`src/rtl/seven_seg_scanner_if.sv`:
```
// Datapath-side bundle for the seven-segment scanner:
// load strobe and digit data in, display pins out.
interface seven_seg_scanner_if #(
  parameter int DIGITS = 4
);
  logic                  load;
  logic [4*DIGITS-1:0]   value;
  logic [DIGITS-1:0]     dp;
  logic [DIGITS-1:0]     blank;
  logic                  lzs;
  logic [6:0]            seg;
  logic                  dp_n;
  logic [DIGITS-1:0]     an;
  logic                  frame;

  modport master (
    output load, value, dp, blank, lzs,
    input  seg, dp_n, an, frame
  );

  modport slave (
    input  load, value, dp, blank, lzs,
    output seg, dp_n, an, frame
  );
endinterface

```
`src/rtl/seven_seg_scanner.sv`:
```
// Time-multiplexed common-anode seven-segment driver with
// double-buffered digit data, blanking and zero suppression.
module seven_seg_scanner #(
  parameter int DIGITS      = 4,
  parameter int TICK_CYCLES = 100000
) (
  input  logic               clk,
  input  logic               rst,
  seven_seg_scanner_if.slave bus
);
  localparam int PW = $clog2(TICK_CYCLES);
  localparam int IW = (DIGITS > 1) ? $clog2(DIGITS) : 1;
  localparam int VW = 4 * DIGITS;
  localparam logic [PW-1:0] PMAX = PW'(TICK_CYCLES - 1);
  localparam logic [IW-1:0] IMAX = IW'(DIGITS - 1);

  logic [PW-1:0]     pcnt;
  logic [IW-1:0]     idx;
  logic              tick;
  logic              bnd;

  logic [VW-1:0]     p_value;
  logic [DIGITS-1:0] p_dp;
  logic [DIGITS-1:0] p_blank;
  logic              p_lzs;
  logic              pv;

  logic [VW-1:0]     a_value;
  logic [DIGITS-1:0] a_dp;
  logic [DIGITS-1:0] a_blank;
  logic              a_lzs;

  logic [DIGITS-1:0] zhi;
  logic [DIGITS-1:0] oh;
  logic [3:0]        nib;
  logic              cdp;
  logic              cblk;

  function automatic logic [6:0] hex7(input logic [3:0] n);
    logic [6:0] s;
    unique case (n)
      4'h0: s = 7'b1000000;
      4'h1: s = 7'b1111001;
      4'h2: s = 7'b0100100;
      4'h3: s = 7'b0110000;
      4'h4: s = 7'b0011001;
      4'h5: s = 7'b0010010;
      4'h6: s = 7'b0000010;
      4'h7: s = 7'b1111000;
      4'h8: s = 7'b0000000;
      4'h9: s = 7'b0010000;
      4'hA: s = 7'b0001000;
      4'hB: s = 7'b0000011;
      4'hC: s = 7'b1000110;
      4'hD: s = 7'b0100001;
      4'hE: s = 7'b0000110;
      4'hF: s = 7'b0001110;
    endcase
    return s;
  endfunction

  assign tick = (pcnt == PMAX);
  assign bnd  = tick && (idx == IMAX);

  always_ff @(posedge clk or posedge rst) begin
    if (rst) begin
      pcnt <= '0;
      idx  <= '0;
    end else if (tick) begin
      pcnt <= '0;
      idx  <= (idx == IMAX) ? '0 : idx + 1'b1;
    end else begin
      pcnt <= pcnt + 1'b1;
    end
  end

  // A load on the boundary cycle bypasses P straight into A.
  always_ff @(posedge clk or posedge rst) begin
    if (rst) begin
      p_value   <= '0;
      p_dp      <= '0;
      p_blank   <= '1;
      p_lzs     <= 1'b0;
      pv        <= 1'b0;
      a_value   <= '0;
      a_dp      <= '0;
      a_blank   <= '1;
      a_lzs     <= 1'b0;
      bus.frame <= 1'b0;
    end else begin
      bus.frame <= bnd;
      if (bus.load) begin
        p_value <= bus.value;
        p_dp    <= bus.dp;
        p_blank <= bus.blank;
        p_lzs   <= bus.lzs;
        pv      <= 1'b1;
      end
      if (bnd) begin
        if (bus.load) begin
          a_value <= bus.value;
          a_dp    <= bus.dp;
          a_blank <= bus.blank;
          a_lzs   <= bus.lzs;
        end else if (pv) begin
          a_value <= p_value;
          a_dp    <= p_dp;
          a_blank <= p_blank;
          a_lzs   <= p_lzs;
        end
        pv <= 1'b0;
      end
    end
  end

  // zhi[i]: nibbles i..DIGITS-1 of the active value are all zero
  always_comb begin
    zhi = '0;
    zhi[DIGITS-1] = (a_value[VW-1 -: 4] == 4'h0);
    for (int i = DIGITS - 2; i >= 0; i--) begin
      zhi[i] = zhi[i+1] && (a_value[4*i +: 4] == 4'h0);
    end
  end

  always_comb begin
    nib  = '0;
    cdp  = 1'b0;
    cblk = 1'b1;
    oh   = '0;
    for (int i = 0; i < DIGITS; i++) begin
      if (idx == IW'(i)) begin
        nib   = a_value[4*i +: 4];
        cdp   = a_dp[i];
        cblk  = a_blank[i] || (a_lzs && (i != 0) && zhi[i]);
        oh[i] = 1'b1;
      end
    end
  end

  always_ff @(posedge clk or posedge rst) begin
    if (rst) begin
      bus.an   <= '1;
      bus.seg  <= 7'h7F;
      bus.dp_n <= 1'b1;
    end else if (cblk) begin
      bus.an   <= '1;
      bus.seg  <= 7'h7F;
      bus.dp_n <= 1'b1;
    end else begin
      bus.an   <= ~oh;
      bus.seg  <= hex7(nib);
      bus.dp_n <= ~cdp;
    end
  end
endmodule

```
`src/flat_wrapper.sv`:
```
// flat-port wrapper written by rule: the top's interface ports become plain ports
module seven_seg_scanner_flat 
#(
  parameter int DIGITS      = 4,
  parameter int TICK_CYCLES = 100000
)
  (clk, rst, bus_load, bus_value, bus_dp, bus_blank, bus_lzs, bus_seg, bus_dp_n, bus_an, bus_frame);
  seven_seg_scanner_if #(.DIGITS(DIGITS)) bus_i ();
  input  logic clk;
  input  logic rst;
  input wire logic [$bits(bus_i.load)-1:0] bus_load;
  input wire logic [$bits(bus_i.value)-1:0] bus_value;
  input wire logic [$bits(bus_i.dp)-1:0] bus_dp;
  input wire logic [$bits(bus_i.blank)-1:0] bus_blank;
  input wire logic [$bits(bus_i.lzs)-1:0] bus_lzs;
  output wire logic [$bits(bus_i.seg)-1:0] bus_seg;
  output wire logic [$bits(bus_i.dp_n)-1:0] bus_dp_n;
  output wire logic [$bits(bus_i.an)-1:0] bus_an;
  output wire logic [$bits(bus_i.frame)-1:0] bus_frame;
  assign bus_i.load = bus_load;
  assign bus_i.value = bus_value;
  assign bus_i.dp = bus_dp;
  assign bus_i.blank = bus_blank;
  assign bus_i.lzs = bus_lzs;
  assign bus_seg = bus_i.seg;
  assign bus_dp_n = bus_i.dp_n;
  assign bus_an = bus_i.an;
  assign bus_frame = bus_i.frame;
  seven_seg_scanner #(.DIGITS(DIGITS), .TICK_CYCLES(TICK_CYCLES)) u_core (.clk(clk), .rst(rst), .bus(bus_i));
endmodule
```
`config.mk`:
```
export PLATFORM = ihp-sg13g2
export DESIGN_NAME = seven_seg_scanner_flat
export DESIGN_NICKNAME = d
export VERILOG_FILES = /design/src/rtl/seven_seg_scanner_if.sv /design/src/rtl/seven_seg_scanner.sv /design/src/flat_wrapper.sv
export SDC_FILE = /design/constraint.sdc
export NUM_CORES = 1
export LEC_CHECK = 0
export BUFFER_PORTS_ARGS = -buffer_cell sg13g2_buf_2
export CORE_MARGIN = 25
export CORE_UTILIZATION = 45
export CTS_CLUSTER_DIAMETER = 80
export DETAILED_ROUTE_END_ITERATION = 8
export HOLD_SLACK_MARGIN = 0.08
export PLACE_DENSITY = 0.66
export SYNTH_ARGS = -nofsm -noshare
export SYNTH_HDL_FRONTEND = slang
export SYNTH_SLANG_ARGS = --single-unit
```
`constraint.sdc`:
```
create_clock -name clk -period 4.1 [get_ports clk]
set_input_delay 0.615 -clock clk [delete_from_list [all_inputs] [get_ports clk]]
set_output_delay 0.615 -clock clk [all_outputs]
set_load 0.1 [all_outputs]
```
`ihp-sg13g2_excerpts/config.mk`:
```
# From ihp-sg13g2/config.mk (excerpt)
# A value set with ?= is a default, which the design's own settings replace.
export DONT_USE_CELLS += \
sg13g2_lgcp_1 \
sg13g2_sighold \
sg13g2_slgcp_1 \
sg13g2_dfrbp_2
export CORE_MARGIN ?= 17.5
export PLACE_DENSITY ?= 0.65
export MIN_ROUTING_LAYER    ?= Metal2
export MAX_ROUTING_LAYER    ?= Metal5
```
`ihp-sg13g2_excerpts/tech.lef`:
```
# From ihp-sg13g2/lef/sg13g2_tech.lef (excerpt)
LAYER Metal2
  TYPE ROUTING ;
  DIRECTION VERTICAL ;
  PITCH 0.48 ;
  WIDTH 0.20 ;
END Metal2
LAYER Metal3
  TYPE ROUTING ;
  DIRECTION HORIZONTAL ;
  PITCH 0.42 ;
  WIDTH 0.20 ;
END Metal3
LAYER Metal4
  TYPE ROUTING ;
  DIRECTION VERTICAL ;
  PITCH 0.48 ;
  WIDTH 0.20 ;
END Metal4
LAYER Metal5
  TYPE ROUTING ;
  DIRECTION HORIZONTAL ;
  PITCH 0.42 ;
  WIDTH 0.20 ;
END Metal5
# From ihp-sg13g2/lef/sg13g2_stdcell.lef (excerpt)
SITE CoreSite
  CLASS CORE ;
  SIZE 0.48 BY 3.78 ;
END CoreSite
```
`ihp-sg13g2_excerpts/setRC.tcl`:
```
# From ihp-sg13g2/setRC.tcl (excerpt)
# Resistance in kohm and capacitance in pF, per um of wire. Final timing uses extracted values instead.
set_layer_rc -layer Metal2 -resistance 2.53519E-03 -capacitance 1.69121E-04
set_layer_rc -layer Metal3 -resistance 1.54329E-03 -capacitance 1.82832E-04
set_layer_rc -layer Metal4 -resistance 6.31424E-04 -capacitance 1.66454E-04
set_layer_rc -layer Metal5 -resistance 6.84051E-04 -capacitance 8.57431E-05
set_wire_rc -signal -resistance 2.07259E-03 -capacitance 1.73072E-04
set_wire_rc -clock -resistance 2.48603E-03 -capacitance 1.44812E-04
```
`ihp-sg13g2_excerpts/cells.lib`:
```
/* An excerpt, not the whole library; the values are those that the flow read. It holds, for a
   selection of cell families, the type with the most total area after synthesis of the first run.
   Some cells of the worst setup path after layout of the first run are included. Delay tables are
   given for some arcs of that path. The other tables are samples, cut to their first index points.
   Other cells, attributes and tables are omitted. */
/* ihp-sg13g2/lib/sg13g2_stdcell_typ_1p20V_25C.lib */
library (sg13g2_stdcell_typ_1p20V_25C) {
  delay_model : table_lookup;
  capacitive_load_unit (1,pf);
  leakage_power_unit : "1pW";
  time_unit : "1ns";
  voltage_unit : "1V";
  nom_temperature : 25;
  nom_voltage : 1.2;
  operating_conditions (sg13g2_stdcell_typ_1p20V_25C) {
    process : 1;
    temperature : 25;
    voltage : 1.2;
  }
  power_lut_template (POWER_7x7ds1) {
    variable_1 : input_transition_time;
    variable_2 : total_output_net_capacitance;
  }
  lu_table_template (TIMING_DELAY_7x7ds1) {
    variable_1 : input_net_transition;
    variable_2 : total_output_net_capacitance;
  }
  power_lut_template (passive_POWER_7x1ds1) {
    variable_1 : input_transition_time;
  }
  cell (sg13g2_buf_1) {
    area : 7.2576;
    pin (X) {
      direction : "output";
      function : "A";
      timing () {
        related_pin : "A";
        timing_sense : positive_unate;
        timing_type : combinational;
        cell_fall (TIMING_DELAY_7x7ds1) {
          index_1 ("0.0186, 0.0966, 0.174, 0.3294, 0.6408, 1.263, 2.5074");
          index_2 ("0.001, 0.0234, 0.039, 0.0648, 0.108, 0.18, 0.3");
          values ( \
            "0.0526983, 0.107891, 0.142774, 0.200168, 0.296146, 0.455843, 0.722237", \
            "0.0854813, 0.142136, 0.177085, 0.234525, 0.330515, 0.491617, 0.756459", \
            "0.105421, 0.163464, 0.198522, 0.256115, 0.352066, 0.511884, 0.778005", \
            "0.132725, 0.194589, 0.229552, 0.287209, 0.383192, 0.54323, 0.809102", \
            "0.16867, 0.237272, 0.27227, 0.32979, 0.425438, 0.585066, 0.851331", \
            "0.212305, 0.292907, 0.329177, 0.387075, 0.482603, 0.641712, 0.908017", \
            "0.262584, 0.362418, 0.402889, 0.463657, 0.559591, 0.719389, 0.985341" \
          );
        }
      }
    }
    pin (A) {
      direction : "input";
      capacitance : 0.00226339;
    }
  }
  cell (sg13g2_dfrbpq_1) {
    area : 48.9888;
    cell_leakage_power : 510.516;
    pin (Q) {
      direction : "output";
      function : "IQ";
    }
    pin (CLK) {
      direction : "input";
      capacitance : 0.00276968;
      internal_power () {
        rise_power (passive_POWER_7x1ds1) {
          index_1 ("0.0186, 0.0966, 0.174");
          values ( \
            "0.0110468, 0.0106605, 0.0106869" \
          );
        }
      }
    }
    pin (D) {
      direction : "input";
      capacitance : 0.00141962;
    }
    pin (RESET_B) {
      direction : "input";
      capacitance : 0.00508666;
    }
    ff (IQ,IQN) {
      clear : "RESET_B'";
      clocked_on : "CLK";
      next_state : "D";
    }
  }
  cell (sg13g2_mux2_1) {
    area : 18.144;
    cell_leakage_power : 246.339;
    pin (X) {
      direction : "output";
      function : "(!S*A0)+(S*A1)";
      internal_power () {
        related_pin : "S";
        rise_power (POWER_7x7ds1) {
          index_1 ("0.0186, 0.0966, 0.174");
          index_2 ("0.001, 0.0234");
          values ( \
            "0.00907677, 0.00945737", \
            "0.00898543, 0.00934673", \
            "0.00895423, 0.00924473" \
          );
        }
      }
    }
    pin (A0) {
      direction : "input";
      capacitance : 0.00278055;
    }
    pin (A1) {
      direction : "input";
      capacitance : 0.00288461;
    }
    pin (S) {
      direction : "input";
      capacitance : 0.00505031;
    }
  }
  cell (sg13g2_nand4_1) {
    area : 10.8864;
    pin (Y) {
      direction : "output";
      function : "!(A*B*C*D)";
      timing () {
        related_pin : "A";
        timing_sense : negative_unate;
        timing_type : combinational;
        cell_fall (TIMING_DELAY_7x7ds1) {
          index_1 ("0.0186, 0.0966, 0.174, 0.3294, 0.6408, 1.263, 2.5074");
          index_2 ("0.001, 0.0234, 0.039, 0.0648, 0.108, 0.18, 0.3");
          values ( \
            "0.0571422, 0.23621, 0.358715, 0.560983, 0.899797, 1.46363, 2.40448", \
            "0.0832838, 0.269501, 0.392465, 0.595222, 0.934148, 1.49842, 2.43911", \
            "0.101703, 0.302745, 0.426483, 0.629321, 0.968394, 1.53301, 2.47339", \
            "0.128065, 0.362824, 0.492718, 0.69756, 1.03638, 1.60097, 2.54196", \
            "0.166688, 0.458366, 0.607765, 0.829731, 1.17673, 1.74079, 2.68016", \
            "0.222943, 0.598115, 0.783269, 1.04512, 1.43144, 2.02012, 2.9652", \
            "0.306275, 0.798252, 1.03454, 1.36326, 1.83016, 2.50546, 3.51282" \
          );
        }
      }
    }
    pin (A) {
      direction : "input";
      capacitance : 0.00287103;
    }
    pin (B) {
      direction : "input";
      capacitance : 0.00301034;
    }
    pin (C) {
      direction : "input";
      capacitance : 0.00302907;
    }
    pin (D) {
      direction : "input";
      capacitance : 0.00299934;
    }
  }
  cell (sg13g2_xnor2_1) {
    area : 14.5152;
    cell_leakage_power : 194.767;
    pin (Y) {
      direction : "output";
      function : "!(A^B)";
    }
    pin (A) {
      direction : "input";
      capacitance : 0.00562179;
    }
    pin (B) {
      direction : "input";
      capacitance : 0.00508831;
    }
  }
}
```
# Word-level counts from Yosys, hierarchy flattened
# Memories as Yosys holds them, arrays and structs flattened.
# Index checks and enable logic that the tools add are counted.
totals:
  reg_bits: 83
  inputBits: 28
  output_inout_bits: 13
  romBits: 112
  elab_cells: 71
  memories: 1
op_classes:
  add_sub_neg: 2
  n_eq_ne: 4
  reduce_logical: 16
  n_mux: 31
  bitwise_logic: 2
memory_table:
  columns: ["memory", "words", "word_bits", "rd", "rd_ports_with_merged_regs", "write_ports", "line_no", "rtl"]
  rows:
  - ["(name not given)", 16, 7, 1, 0, 0, "seven_seg_scanner.sv:41", "unique case (n)"]
ops:
  columns: ["op", "count"]
  rows:
  - ["$mux 4", 9]
  - ["$mux 16", 2]
  - ["$add 17x1->17 const B", 1]
  - ["$eq 17x17->1 const B", 1]
  - ["$mux 1", 17]
  - ["$mux 17", 1]
  - ["$logic_not 4->1", 3]
  - ["$mux 7", 1]
  - ["$logic_and 1x1->1", 6]
  - ["$eq 2x2->1 const B", 2]
  - ["$not 4->4", 1]
  - ["$reduce_bool 2->1", 2]
  - ["$logic_or 1x1->1", 3]
  - ["$add 2x1->2 const B", 1]
  - ["$eq 2x1->1 const B", 1]
  - ["$logic_not 2->1", 1]
  - ["$mux 2", 1]
  - ["$reduce_and 2->1", 1]
  - ["$not 1->1", 1]

# Depth between registers and ports, before layout
# Gate-level depths: netlist of the first run.
logic_depth:
  depth_word: 9
  depth_mapped: 7

# Least setup slack after synthesis of the first run
# OpenSTA, ideal clock, no wires.
synth_timing:
  path_type: "input -> register"
  startpoint: "input bus_load"
  endpoint: "register u_core.a_value[14]"
  path_stages: 4
  path_buffers: 2
  arrival_ns: 1.352
  setup_slack_ns: 2.626
  t_required_ns: 3.978
  cell_sequence: "buf_1 -> buf_1 -> mux2_1 -> mux2_1"
synth_via:
  elab_chain_len: 2
  word_cells_on_any_way: 3
  classes_between: "mux: 1; reduce/logical: 2"
synth_lines:
  columns: ["item", "line_no", "rtl"]
  rows:
  - ["from (decl)", "flat_wrapper.sv:11", "input wire logic [$bits(bus_i.load)-1:0] bus_load;"]
  - ["$reduce_bool 2->1 (no source line)", null, null]
  - ["$reduce_and 2->1 (no source line)", null, null]
  - ["to (signal assigned)", "seven_seg_scanner.sv:101", "a_value <= bus.value;"]
  - ["to (signal assigned)", "seven_seg_scanner.sv:106", "a_value <= p_value;"]
  - ["to (decl)", "seven_seg_scanner.sv:28", "logic [VW-1:0] a_value;"]
# Parallel ways exist; a longest one is shown, timed or not.
# A chain may end at the register's enable or synchronous reset.

# Final worst setup path of the first run
layout_timing:
  startpoint: "register u_core.pcnt[0]"
  endpoint: "register u_core.a_value[8]"
layout_via:
  elab_chain_len: 3
layout_lines:
  columns: ["item", "line_no", "rtl"]
  rows:
  - ["from (decl)", "seven_seg_scanner.sv:17", "logic [PW-1:0] pcnt;"]
  - ["from (signal assigned)", "seven_seg_scanner.sv:73", "pcnt <= pcnt + 1'b1;"]
  - ["$eq 17x17->1", "seven_seg_scanner.sv:62", "assign tick = (pcnt == PMAX);"]
  - ["$logic_and 1x1->1", "seven_seg_scanner.sv:63", "assign bnd = tick && (idx == IMAX);"]
  - ["$reduce_and 2->1 (no source line)", null, null]
# No other way between the ends.

# Cells and area after synthesis of the first run, for the excerpt's cell types
synth_cell_usage:
  columns: ["lib_cell", "count", "total_area_um2"]
  rows:
  - ["dfrbpq_1", 83, 4066.1]
  - ["mux2_1", 47, 852.8]
  - ["xnor2_1", 13, 188.7]
  - ["nand4_1", 4, 43.5]
  - ["buf_1", 5, 36.3]
  - ["other types (23)", 139, 1429.7]
  - ["all cells", 291, 6617.0]

# Slew, load and delay along the final worst setup path of the first run
# With extracted wires. A load is pins plus wire; the timer also models wire resistance, so a delay can differ from the table's value at that load.
layout_launch:
  path_type: "register -> register"
  launch_clk_at_ns: 0.3328
layout_arcs:
  columns: ["lib_cell", "arc", "edges", "input_wire_delay_ns", "in_slew_ns", "load_pF", "arc_delay_ns", "t_out_ns"]
  rows:
  - ["dfrbpq_1", "CLK -> Q", "rise -> rise", 0.0000, 0.0344, 0.0271, 0.2394, 0.5721]
  - ["nand4_1", "A -> Y", "rise -> fall", 0.0001, 0.1155, 0.0234, 0.2774, 0.8497]
  - ["nor2_2", "B -> Y", "fall -> rise", 0.0003, 0.2814, 0.0217, 0.1825, 1.0324]
  - ["nand4_1", "A -> Y", "rise -> fall", 0.0002, 0.1560, 0.0058, 0.1396, 1.1722]
  - ["or3_1", "C -> X", "fall -> fall", 0.0001, 0.1195, 0.0354, 0.2530, 1.4253]
  - ["buf_1", "A -> X", "fall -> fall", 0.0002, 0.1278, 0.0448, 0.1983, 1.6238]
  - ["buf_1", "A -> X", "fall -> fall", 0.0006, 0.1437, 0.0382, 0.1880, 1.8124]
  - ["mux2_1", "S -> X", "fall -> rise", 0.0003, 0.1239, 0.0022, 0.1598, 1.9725]
layout_path_end:
  arrival_ns: 1.9725
  t_required_ns: 4.3163
  setup_slack_ns: 2.3438

==> results of run 1 <==
routing by layer:
| layer | wire length (um) | vias up | part of all wire [%] | global-route usage [%] |
|---|---|---|---|---|
| Metal5 | 0 | - | 0 | 0 |
| Metal4 | 40 | 0 | 0.41 | 0.0932 |
| Metal3 | 4280 | 7 | 44 | 7.83 |
| Metal2 | 5360 | 963 | 55 | 12.0 |
| Metal1 | - | 1212 | - | - |
cell usage after synthesis:
cell type  count  share of area [%]
buf_8          1               0.36
or3_1          1               0.19
mux2_1        47                 13
and2_1         6               0.82
nor3_1         6               0.82
and4_1         1               0.22
nor2_2         1               0.16
and3_1         6                1.2
buf_16         2                1.4
buf_2          4               0.55
inv_1         24                2.0
dfrbpq_1      83                 61
o21ai_1        8                1.1
nand4_1        4               0.66
nand3b_1       2               0.38
nand2_1       16                1.8
nor4_1         6               0.99
nand2b_1       6               0.82
nor2b_1        5               0.69
nand3_1        6               0.82
buf_1          5               0.55
mux4_1         5                2.9
nor2_1        16                1.8
xor2_1         5                1.1
a21oi_1        6               0.82
xnor2_1       13                2.9
or2_1          4               0.55
a22oi_1        2               0.33
where the power goes:
group          total, mW  internal, mW  switching [mW]
registers           1.14          1.13         0.00890
logic             0.0981        0.0388          0.0593
clock network      0.510         0.303           0.207
total               1.74          1.47           0.275
state kept, by name, summed over array words and instances, names as in the netlist:
register          count
u_core.idx            2
u_core.bus.an         4
u_core.a_value       16
u_core.p_blank        4
u_core.p_dp           4
u_core.p_lzs          1
u_core.a_dp           4
u_core.a_blank        4
u_core.bus.dp_n       1
u_core.pv             1
u_core.p_value       16
u_core.bus.seg        7
u_core.a_lzs          1
u_core.bus.frame      1
u_core.pcnt          17
area by class of cell:
class	count	area share, %
flip-flops and latches	83	54.6
multi-input cells	172	30.0
repair buffers	67	7.50
clock buffers	17	5.26
inverters	24	1.75
clock inverters	13	0.950
worst max-delay path: cells and delay by family, from the launching register on:
kind | cells | cell delay, ps
DFF | 1 | 240
buffers and inverters | 2 | 390
and+or+nand+nor | 4 | 850
muxes | 1 | 160
per-stage QoR:
step	worst slack, ps	std cells
floorplan	1840	291
global placement	2340	346
detailed placement	2300	346
CTS	2310	376
global route	2140	376
finish	2340	376
final timing paths:
path | slack, ps | endpoint
setup / recovery | 2340 | u_core.a_value[8]$_DFFE_PP0P_
hold / removal | 290 | u_core.pcnt[14]$_DFF_PP0_
setup reg to reg | 2340 | u_core.a_value[8]$_DFFE_PP0P_
hold reg to reg | 290 | u_core.pcnt[14]$_DFF_PP0_
max in group asynchronous | 2700 | u_core.pcnt[1]$_DFF_PP0_
min in group asynchronous | 570 | u_core.a_value[4]$_DFFE_PP0P_
logic make-up (layout without fill, tap and decap cells):
family	count (synthesis)	after routing
flip-flops	83	83
buffers and inverters	36	121
AND/OR/NAND/NOR	86	86
XOR/XNOR	18	18
AO/OA/AOI/OAI	16	16
multiplexers	52	52
==> results.md, run 1 <==
- Outcome: finished with violations
- Failing checks: max-fanout violations
- First-pass GRT wire length: 15.7 mm
- Startpoint types: register
- Mapped Area: 6620 um2
- Diodes inserted: 0
- RSZ-0062 raised after global routing: false
- Slowest CP cell: nand4_1
- Well Taps: 0
- Fin crit period: 1760 ps
- Seq cells post-synth: 83
- WL/cell: 25.7 um
- Pwr/cell area: 234 nW/um2
- Initial Util: 46.9%
- Post-cts resize count: 0
- Synth unique cells: 28
- R2R cell count: 7
- Die H: 171 um
- Syn_nets: 319
- Final hold vios: 0
- Iter 0 DRT Violations: 66
- Largest net degree at the start of global routing: 17
- Compound-Gate Fraction of Synth Area: 2.25%
- Max-fanout violation count: 1
- CTS Hold Buffers Added: 0
- Area used by multi-input combinational logic: 2230 um2
- Avg Cell Area, Syn: 22.7 um2
- Maximum clock rate: 569 MHz
- Measured slew at the worst slew-check pin: 365 ps
- CTS clk-pin slew, worst paths: 30 ps
- Slew Limit Headroom: 85.4%
- CP Max Fanout: 8
- Fin util: 52.8%
- Worst hold path depth: 1
- Fillers: 780
- Clock Path Buffers: 2
- Max_cap viols: 0
- Leak pwr: 457 nW
- Post-route cell area: 7450 um2
- Worst r2r src: u_core.pcnt[0]$_DFF_PP0_
- Most common cell after layout, fill and taps aside: dfrbpq_1
- Max incr delay on CP: 280 ps
- Residual DRC: 0
- Via density: 5.80
- TritonCTS Buffers: 17
- CTS tree: done
- Die area: 29300 um2
- Critical path origin: u_core.pcnt[0]$_DFF_PP0_
- XOR/XNOR share of the synthesized area: 3.95%
- Simple-gate portion of the synthesized area: 11.8%
- Vias in the first global route: 2415
- Sequential-to-total area share from yosys stat: 61.4%
- I/O pin total: 41
- Worst Hold Launch: u_core.pcnt[14]$_DFF_PP0_
- Final antenna-violating net count: 0
- Core area: 14100 um2
- GRT Resource Usage Total: 4.87%
- Antenna violations before repair: 0
- HPWL after DPL: 7.54 mm
- Peak supply drop: 2.48 mV
- Register area: 4070 um2
- Latest clock arrival within the worst-skew pair: 330 ps
- Share of layout cells above drive strength 1: 15.4%
- Worst hold slack: 290 ps
- Final Max Slew Viols: 0
- Number of detailed-route iterations in the first pass: 4
- WP data arrival: 1970 ps
- Post-route clock period utilization: 42.8%
- Power, Total: 1.74 mW
- Port Buffers: 40
- Final wirelength: 9.68 mm
- Crit Path Category: register to register
- Worst EP required: 4320 ps
- TritonCTS Sinks: 83
- Hold Path Class: register to register
- Crit end category: register
- Via count: 2182
- Final setup TNS: 0 ps
- Die Wd: 171 um
- Worst path cell trace: nand4_1, nor2_2, nand4_1, or3_1, buf_1, buf_1, mux2_1
- Post-CTS setup buffers: 0
- CTS root buf: buf_4
- Area grow syn2layout: 12.6%
- Largest family of logic cells by synthesized area: multiplexers
- Gr ovfl total: 0
- Most frequent cells in the layout: dfrbpq_1 (83), mux2_1 (47), buf_2 (40)
- Final number of setup-violating endpoints: 0
- Final setup skew: 2.54 ps
- Placed instance area: 6990 um2
- Row count: 31
- Placer Congestion: 0.484
- YS warnings: 1
- H-tree Lvls: 4
- Post-synthesis mux area share: 15.8%
- Cells after Synth: 291
- Nets: 393
Power figures use the tool's default switching activity.
==> run 2, diff against run 1 <==
- clock period: 4.1 -> 1.82 ns (I/O delays scaled with it)
==> results.md, run 2 (synthesis gave the netlist of run 1 again) <==
- Failing checks: max-fanout violations
- Max-fanout violation count: 1 (unchanged)
- Global-route Metal3 utilization: 7.26% (-0.57 points)
- Max_cap viols: 0 (unchanged)
- Worst setup margin: 311 ps (-2030 ps)
- Row count: 31 (unchanged)
- Pre-CTS setup slack: 315 ps (-1990 ps)
- Final Non-Filler Cells: 378 (+0.53%)
- CTS clk-pin slew, worst paths: 30 ps (about the same)
- Post-route clock period utilization: 82.9% (+40 points)
- Port Buffers: 40 (unchanged)
- WP data arrival: 1730 ps (-240 ps)
- Final wirelength: 9.45 mm (-2.3%)
- Largest net degree at the start of global routing: 17 (unchanged)
- Core area: 14100 um2 (unchanged)
- Top Registers: u_core.pcnt (17), u_core.a_value (16), u_core.p_value (16)
- Placed insts: 347 (+0.29%)
- Latest clock arrival within the worst-skew pair: 340 ps (about the same)
- Final setup TNS: 0 ps (unchanged)
- Area grow syn2layout: 13.0%
- Power, Total: 3.95 mW (+130%)
- TritonCTS Sinks: 83 (unchanged)
- GRT Resource Usage Total: 4.71% (-0.16 points)
- RSZ-0062 raised after global routing: false
- Crit end category: register
- Hold Path Class: input pin to register
- Max incr delay on CP: 240 ps (-40 ps)
- Initial Util: 46.9% (unchanged)
- Crit Path Category: register to register
- Slew Limit Headroom: 86.7% (+1.3 points)
- Worst EP required: 2040 ps (-2280 ps)
- GRT Max-Usage Layer: Metal2
- Final Max Slew Viols: 0 (unchanged)
- Antenna violations before repair: 0 (unchanged)
- Share of layout cells above drive strength 1: 15.9% (+0.45 points)
- Nets: 395 (+0.51%)
- Die H: 171 um (unchanged)
- H-tree Lvls: 4 (unchanged)
- Residual DRC: 0 (unchanged)
- Outcome: finished with violations
- Fin crit period: 1510 ps (-247 ps)
- Startpoint types: register
- CP Max Fanout: 8 (unchanged)
- Number of detailed-route iterations in the first pass: 4 (unchanged)
- Final hold vios: 0 (unchanged)
- Worst hold slack: 103 ps (-186 ps)
- Diodes inserted: 0 (unchanged)
- Final antenna-violating net count: 0 (unchanged)
- Vias in the first global route: 2336 (-3.3%)
- Via density: 5.78 (-0.44%)
- First-pass GRT wire length: 15.1 mm (-3.6%)
- HPWL after DPL: 7.20 mm (-4.5%)
- Via count: 2184 (+0.092%)
- Maximum clock rate: 663 MHz (+16%)
- Metal4 Use GR: 0% (-0.093 points)
- Placer Congestion: 0.489 (+0.87%)
- WL/cell: 25.0 um (-2.8%)
- Fillers: 762 (-2.3%)
- Most common cell after layout, fill and taps aside: dfrbpq_1
- Register area: 4070 um2 (unchanged)
- CTS tree: done
- Worst path cell trace: nand4_1, nor2_2, nand4_1, or3_1, buf_1, mux2_1
- Die Wd: 171 um (unchanged)
- Most frequent cells in the layout: dfrbpq_1 (83), mux2_1 (47), buf_2 (41)
- Most frequent cell on the critical path: nand4_1
- GR Util Metal2: 12.1% (+0.093 points)
- Gr ovfl total: 0 (unchanged)
- Area used by multi-input combinational logic: 2230 um2 (unchanged)
- Worst path buffer plus inverter count: 1 (-1)
- Slowest CP cell: nand4_1
- Iter 0 DRT Violations: 93 (+41%)
- Top reg by flops: u_core.pcnt
- Family with the most delay on the worst path: simple AND/OR/NAND/NOR gates
- Max reg flops: 17 (unchanged)
- Leak pwr: 459 nW (+0.58%)
- Die area: 29300 um2 (unchanged)
- TritonCTS Buffers: 17 (unchanged)
- Final setup skew: 7.51 ps (+4.96 ps)
- Peak supply drop: 6.81 mV (+170%)
- CTS root buf: buf_4
- Final number of setup-violating endpoints: 0 (unchanged)
- Clock Path Buffers: 2 (unchanged)
- Measured slew at the worst slew-check pin: 333 ps (-32.5 ps)
- Pwr/cell area: 528 nW/um2 (+130%)
- Well Taps: 0 (unchanged)
- I/O pin total: 41 (unchanged)
==> run 2: area by class of cell <==
| cell class | count | area share [%] |
|---|---|---|
| Timing Repair Buffer | 69 | 7.81 |
| Sequential cell | 83 | 54.4 |
| Multi-Input combinational cell | 172 | 29.9 |
| Clock buffer | 17 | 5.24 |
| Inverter | 24 | 1.77 |
| Clock inverter | 13 | 0.946 |
==> run 2: final timing paths <==
| path | depth (start not counted) | startpoint | slack (ps) | to |
|---|---|---|---|---|
| max | 6 | u_core.pcnt[0]$_DFF_PP0_ | 310 | u_core.a_value[9]$_DFFE_PP0P_ |
| min | 2 | bus_blank[2] | 100 | u_core.p_blank[2]$_DFFE_PP1P_ |
| max reg2reg | 6 | u_core.pcnt[0]$_DFF_PP0_ | 310 | u_core.a_value[9]$_DFFE_PP0P_ |
| min reg2reg | 1 | u_core.pcnt[3]$_DFF_PP0_ | 290 | u_core.pcnt[3]$_DFF_PP0_ |
| max in group asynchronous | 4 | rst | 1170 | u_core.a_value[10]$_DFFE_PP0P_ |
| min in group asynchronous | 2 | rst | 180 | u_core.pcnt[4]$_DFF_PP0_ |
==> run 2: power by group <==
part / switching [mW] / internal (mW) / total [mW]
clock: 0.485 / 0.684 / 1.17
combinational: 0.134 / 0.0885 / 0.223
sequential: 0.0193 / 2.54 / 2.56
==> run 2: metal layers <==
| metal | wire, um | share of wire, % |
|---|---|---|
| Metal4 | 14 | 0.15 |
| Metal3 | 4070 | 43 |
| Metal2 | 5370 | 57 |
| Metal5 | 0 | 0 |
==> run 2: metrics by stage <==
stage                     cell area, um2  util (%)
after floorplan                     6620         -
after global placement              7000      49.6
after detailed placement            7000      49.6
after CTS                           7480      53.0
after global routing                7480      53.0
final                               7480      53.0
==> run 2: what timing repair did <==
| action | in CTS | in global routing |
|---|---|---|
| hold endpoints to repair | 1 | 0 |
| setup buffers | 0 | 0 |
| resized for setup | 0 | 0 |
| hold buffers | 1 | 0 |
==> run 3, diff against run 2 <==
- PLACE_DENSITY: 0.66 -> 0.68
- clock period: 1.82 -> 1.3 ns (I/O delays scaled with it)
==> results.md, run 3 (synthesis gave the netlist of run 1 again) <==
- Die area: 29300 um2 (unchanged)
- Via count: 2393 (+9.6%)
- HPWL after DPL: 7.60 mm (+5.5%)
- Placer Congestion: 0.494 (+1.1%)
- Post-route cell area: 8060 um2 (+7.8%)
- Final hold vios: 0 (unchanged)
- Final antenna-violating net count: 0 (unchanged)
- Leak pwr: 433 nW (-5.8%)
- Measured slew at the worst slew-check pin: 230 ps (-102 ps)
- Number of detailed-route iterations in the first pass: 4 (unchanged)
- Fillers: 733 (-3.8%)
- Most common cell after layout, fill and taps aside: dfrbpq_1
- I/O pin total: 41 (unchanged)
- TritonCTS Buffers: 17 (unchanged)
- First-pass GRT wire length: 16.2 mm (+7.3%)
- TritonCTS Sinks: 83 (unchanged)
- Post-route clock period utilization: 94.3% (+11 points)
- Worst hold slack: 90.6 ps (-12.9 ps)
- Max reg flops: 17 (unchanged)
- Gr ovfl total: 0 (unchanged)
- Share of layout cells above drive strength 1: 17.0% (+1.1 points)
- Slew Limit Headroom: 90.8% (+4.1 points)
- Final wirelength: 10.1 mm (+7.1%)
- Top Registers: u_core.pcnt (17), u_core.a_value (16), u_core.p_value (16)
- Maximum clock rate: 816 MHz (+23%)
- Worst EP required: 1520 ps (-520 ps)
- Residual DRC: 0 (unchanged)
- Die Wd: 171 um (unchanged)
- Final setup skew: 3.39 ps (-4.12 ps)
- Largest net degree at the start of global routing: 17 (unchanged)
- Fin crit period: 1230 ps (-284 ps)
- Die H: 171 um (unchanged)
- Top reg by flops: u_core.pcnt
- Vias in the first global route: 2602 (+11%)
- Diodes inserted: 0 (unchanged)
- Antenna violations before repair: 0 (unchanged)
- Pwr/cell area: 690 nW/um2 (+31%)
- Hold Path Class: input pin to register
- Final Max Slew Viols: 0 (unchanged)
- WL/cell: 23.9 um (-4.3%)
- Row count: 31 (unchanged)
- Final Non-Filler Cells: 423 (+12%)
- Fin util: 57.1% (+4.1 points)
- RSZ-0062 raised after global routing: false
- CTS tree: done
- CP Max Fanout: 5 (-3)
- Area grow syn2layout: 21.8%
- Clock Path Buffers: 2 (unchanged)
- Startpoint types: register
- Outcome: finished with violations
- GRT Resource Usage Total: 4.98% (+0.27 points)
- Core area: 14100 um2 (unchanged)
- Max-fanout violation count: 1 (unchanged)
- Failing checks: max-fanout violations
- Peak supply drop: 6.09 mV (-11%)
- Latest clock arrival within the worst-skew pair: 340 ps (about the same)
- WP data arrival: 1440 ps (-290 ps)
- Iter 0 DRT Violations: 117 (+26%)
- Crit Path Category: register to register
- Most frequent cells in the layout: dfrbpq_1 (82), buf_2 (48), mux2_1 (47)
- CTS clk-pin slew, worst paths: 30 ps (about the same)
- Initial Util: 46.9% (unchanged)
- Power, Total: 5.56 mW (+41%)
- Final number of setup-violating endpoints: 0 (unchanged)
- H-tree Lvls: 4 (unchanged)
- Placed instance area: 7180 um2 (+2.6%)
- Port Buffers: 40 (unchanged)
- Placed insts: 368 (+6.1%)
- Nets: 440 (+11%)
- Max_cap viols: 0 (unchanged)
- Via density: 5.66 (-2.1%)
- Well Taps: 0 (unchanged)
- Crit end category: register
- CTS root buf: buf_4
[run 3: cell types whose count changed in the layout (fill, tap and decap cells not counted), sizes merged]
| cell | delta |
|---|---|
| buf | +23 |
| dlygate4sd3 | +22 |
[run 3: final cells by class]
class	instances	area (um2)	area share, %
inverters	24	132	1.64
clock buffers	17	392	4.86
flip-flops and latches	83	4070	50.5
clock inverters	13	70.8	0.878
repair buffers	114	1150	14.2
multi-input cells	172	2250	27.9
[run 3: worst paths after layout]
| kind | slack (ps) | from | cells past startpoint | end |
|---|---|---|---|---|
| setup / recovery | 70 | u_core.pcnt[9]$_DFF_PP0_ | 6 | u_core.a_dp[3]$_DFFE_PP0P_ |
| hold / removal | 90 | bus_value[6] | 2 | u_core.p_value[6]$_DFFE_PP0P_ |
| setup reg to reg | 70 | u_core.pcnt[9]$_DFF_PP0_ | 6 | u_core.a_dp[3]$_DFFE_PP0P_ |
| hold reg to reg | 290 | u_core.pcnt[3]$_DFF_PP0_ | 1 | u_core.pcnt[3]$_DFF_PP0_ |
| max in group asynchronous | 580 | rst | 5 | u_core.bus.seg[0]$_DFF_PP1_ |
| min in group asynchronous | 120 | rst | 2 | u_core.pcnt[8]$_DFF_PP0_ |
[run 3: timing repair]
action | CTS | global route
gates resized for setup | 0 | 5
setup endpoints to repair | 8 | 29
pin swaps | 1 | 1
setup buffers | 2 | 0
hold buffers | 20 | 3
endpoints found under the hold margin | 20 | 3
[run 3: through the flow]
| stage | TNS (ps) | setup slack, ps |
|---|---|---|
| floorplan | 0 | 79.5 |
| detailed placement | -185 | -49.4 |
| global route | 0 | 0.853 |
| global placement | -108 | -30.3 |
| CTS | 0 | 33.5 |
| finish | 0 | 74.2 |
[run 3: power breakdown]
part / switching [mW] / internal [mW]
combinational: 0.196 / 0.170
sequential: 0.0281 / 3.56
clock: 0.655 / 0.958
[run 3: worst max-delay path, cell delays in order, from the launching register on]
cell      delay [ps]
dfrbpq_1         220
nand2_1          110
nor3_1           120
nand4_1          140
or3_1            190
buf_1            160
mux2_1           170
[run 3: routing by layer]
metal,track usage [%],vias to the layer above,routed length (um)
Metal4,0,0,31
Metal2,12.7,1067,5690
Metal1,-,1314,-
Metal5,0,-,0
Metal3,7.75,12,4400
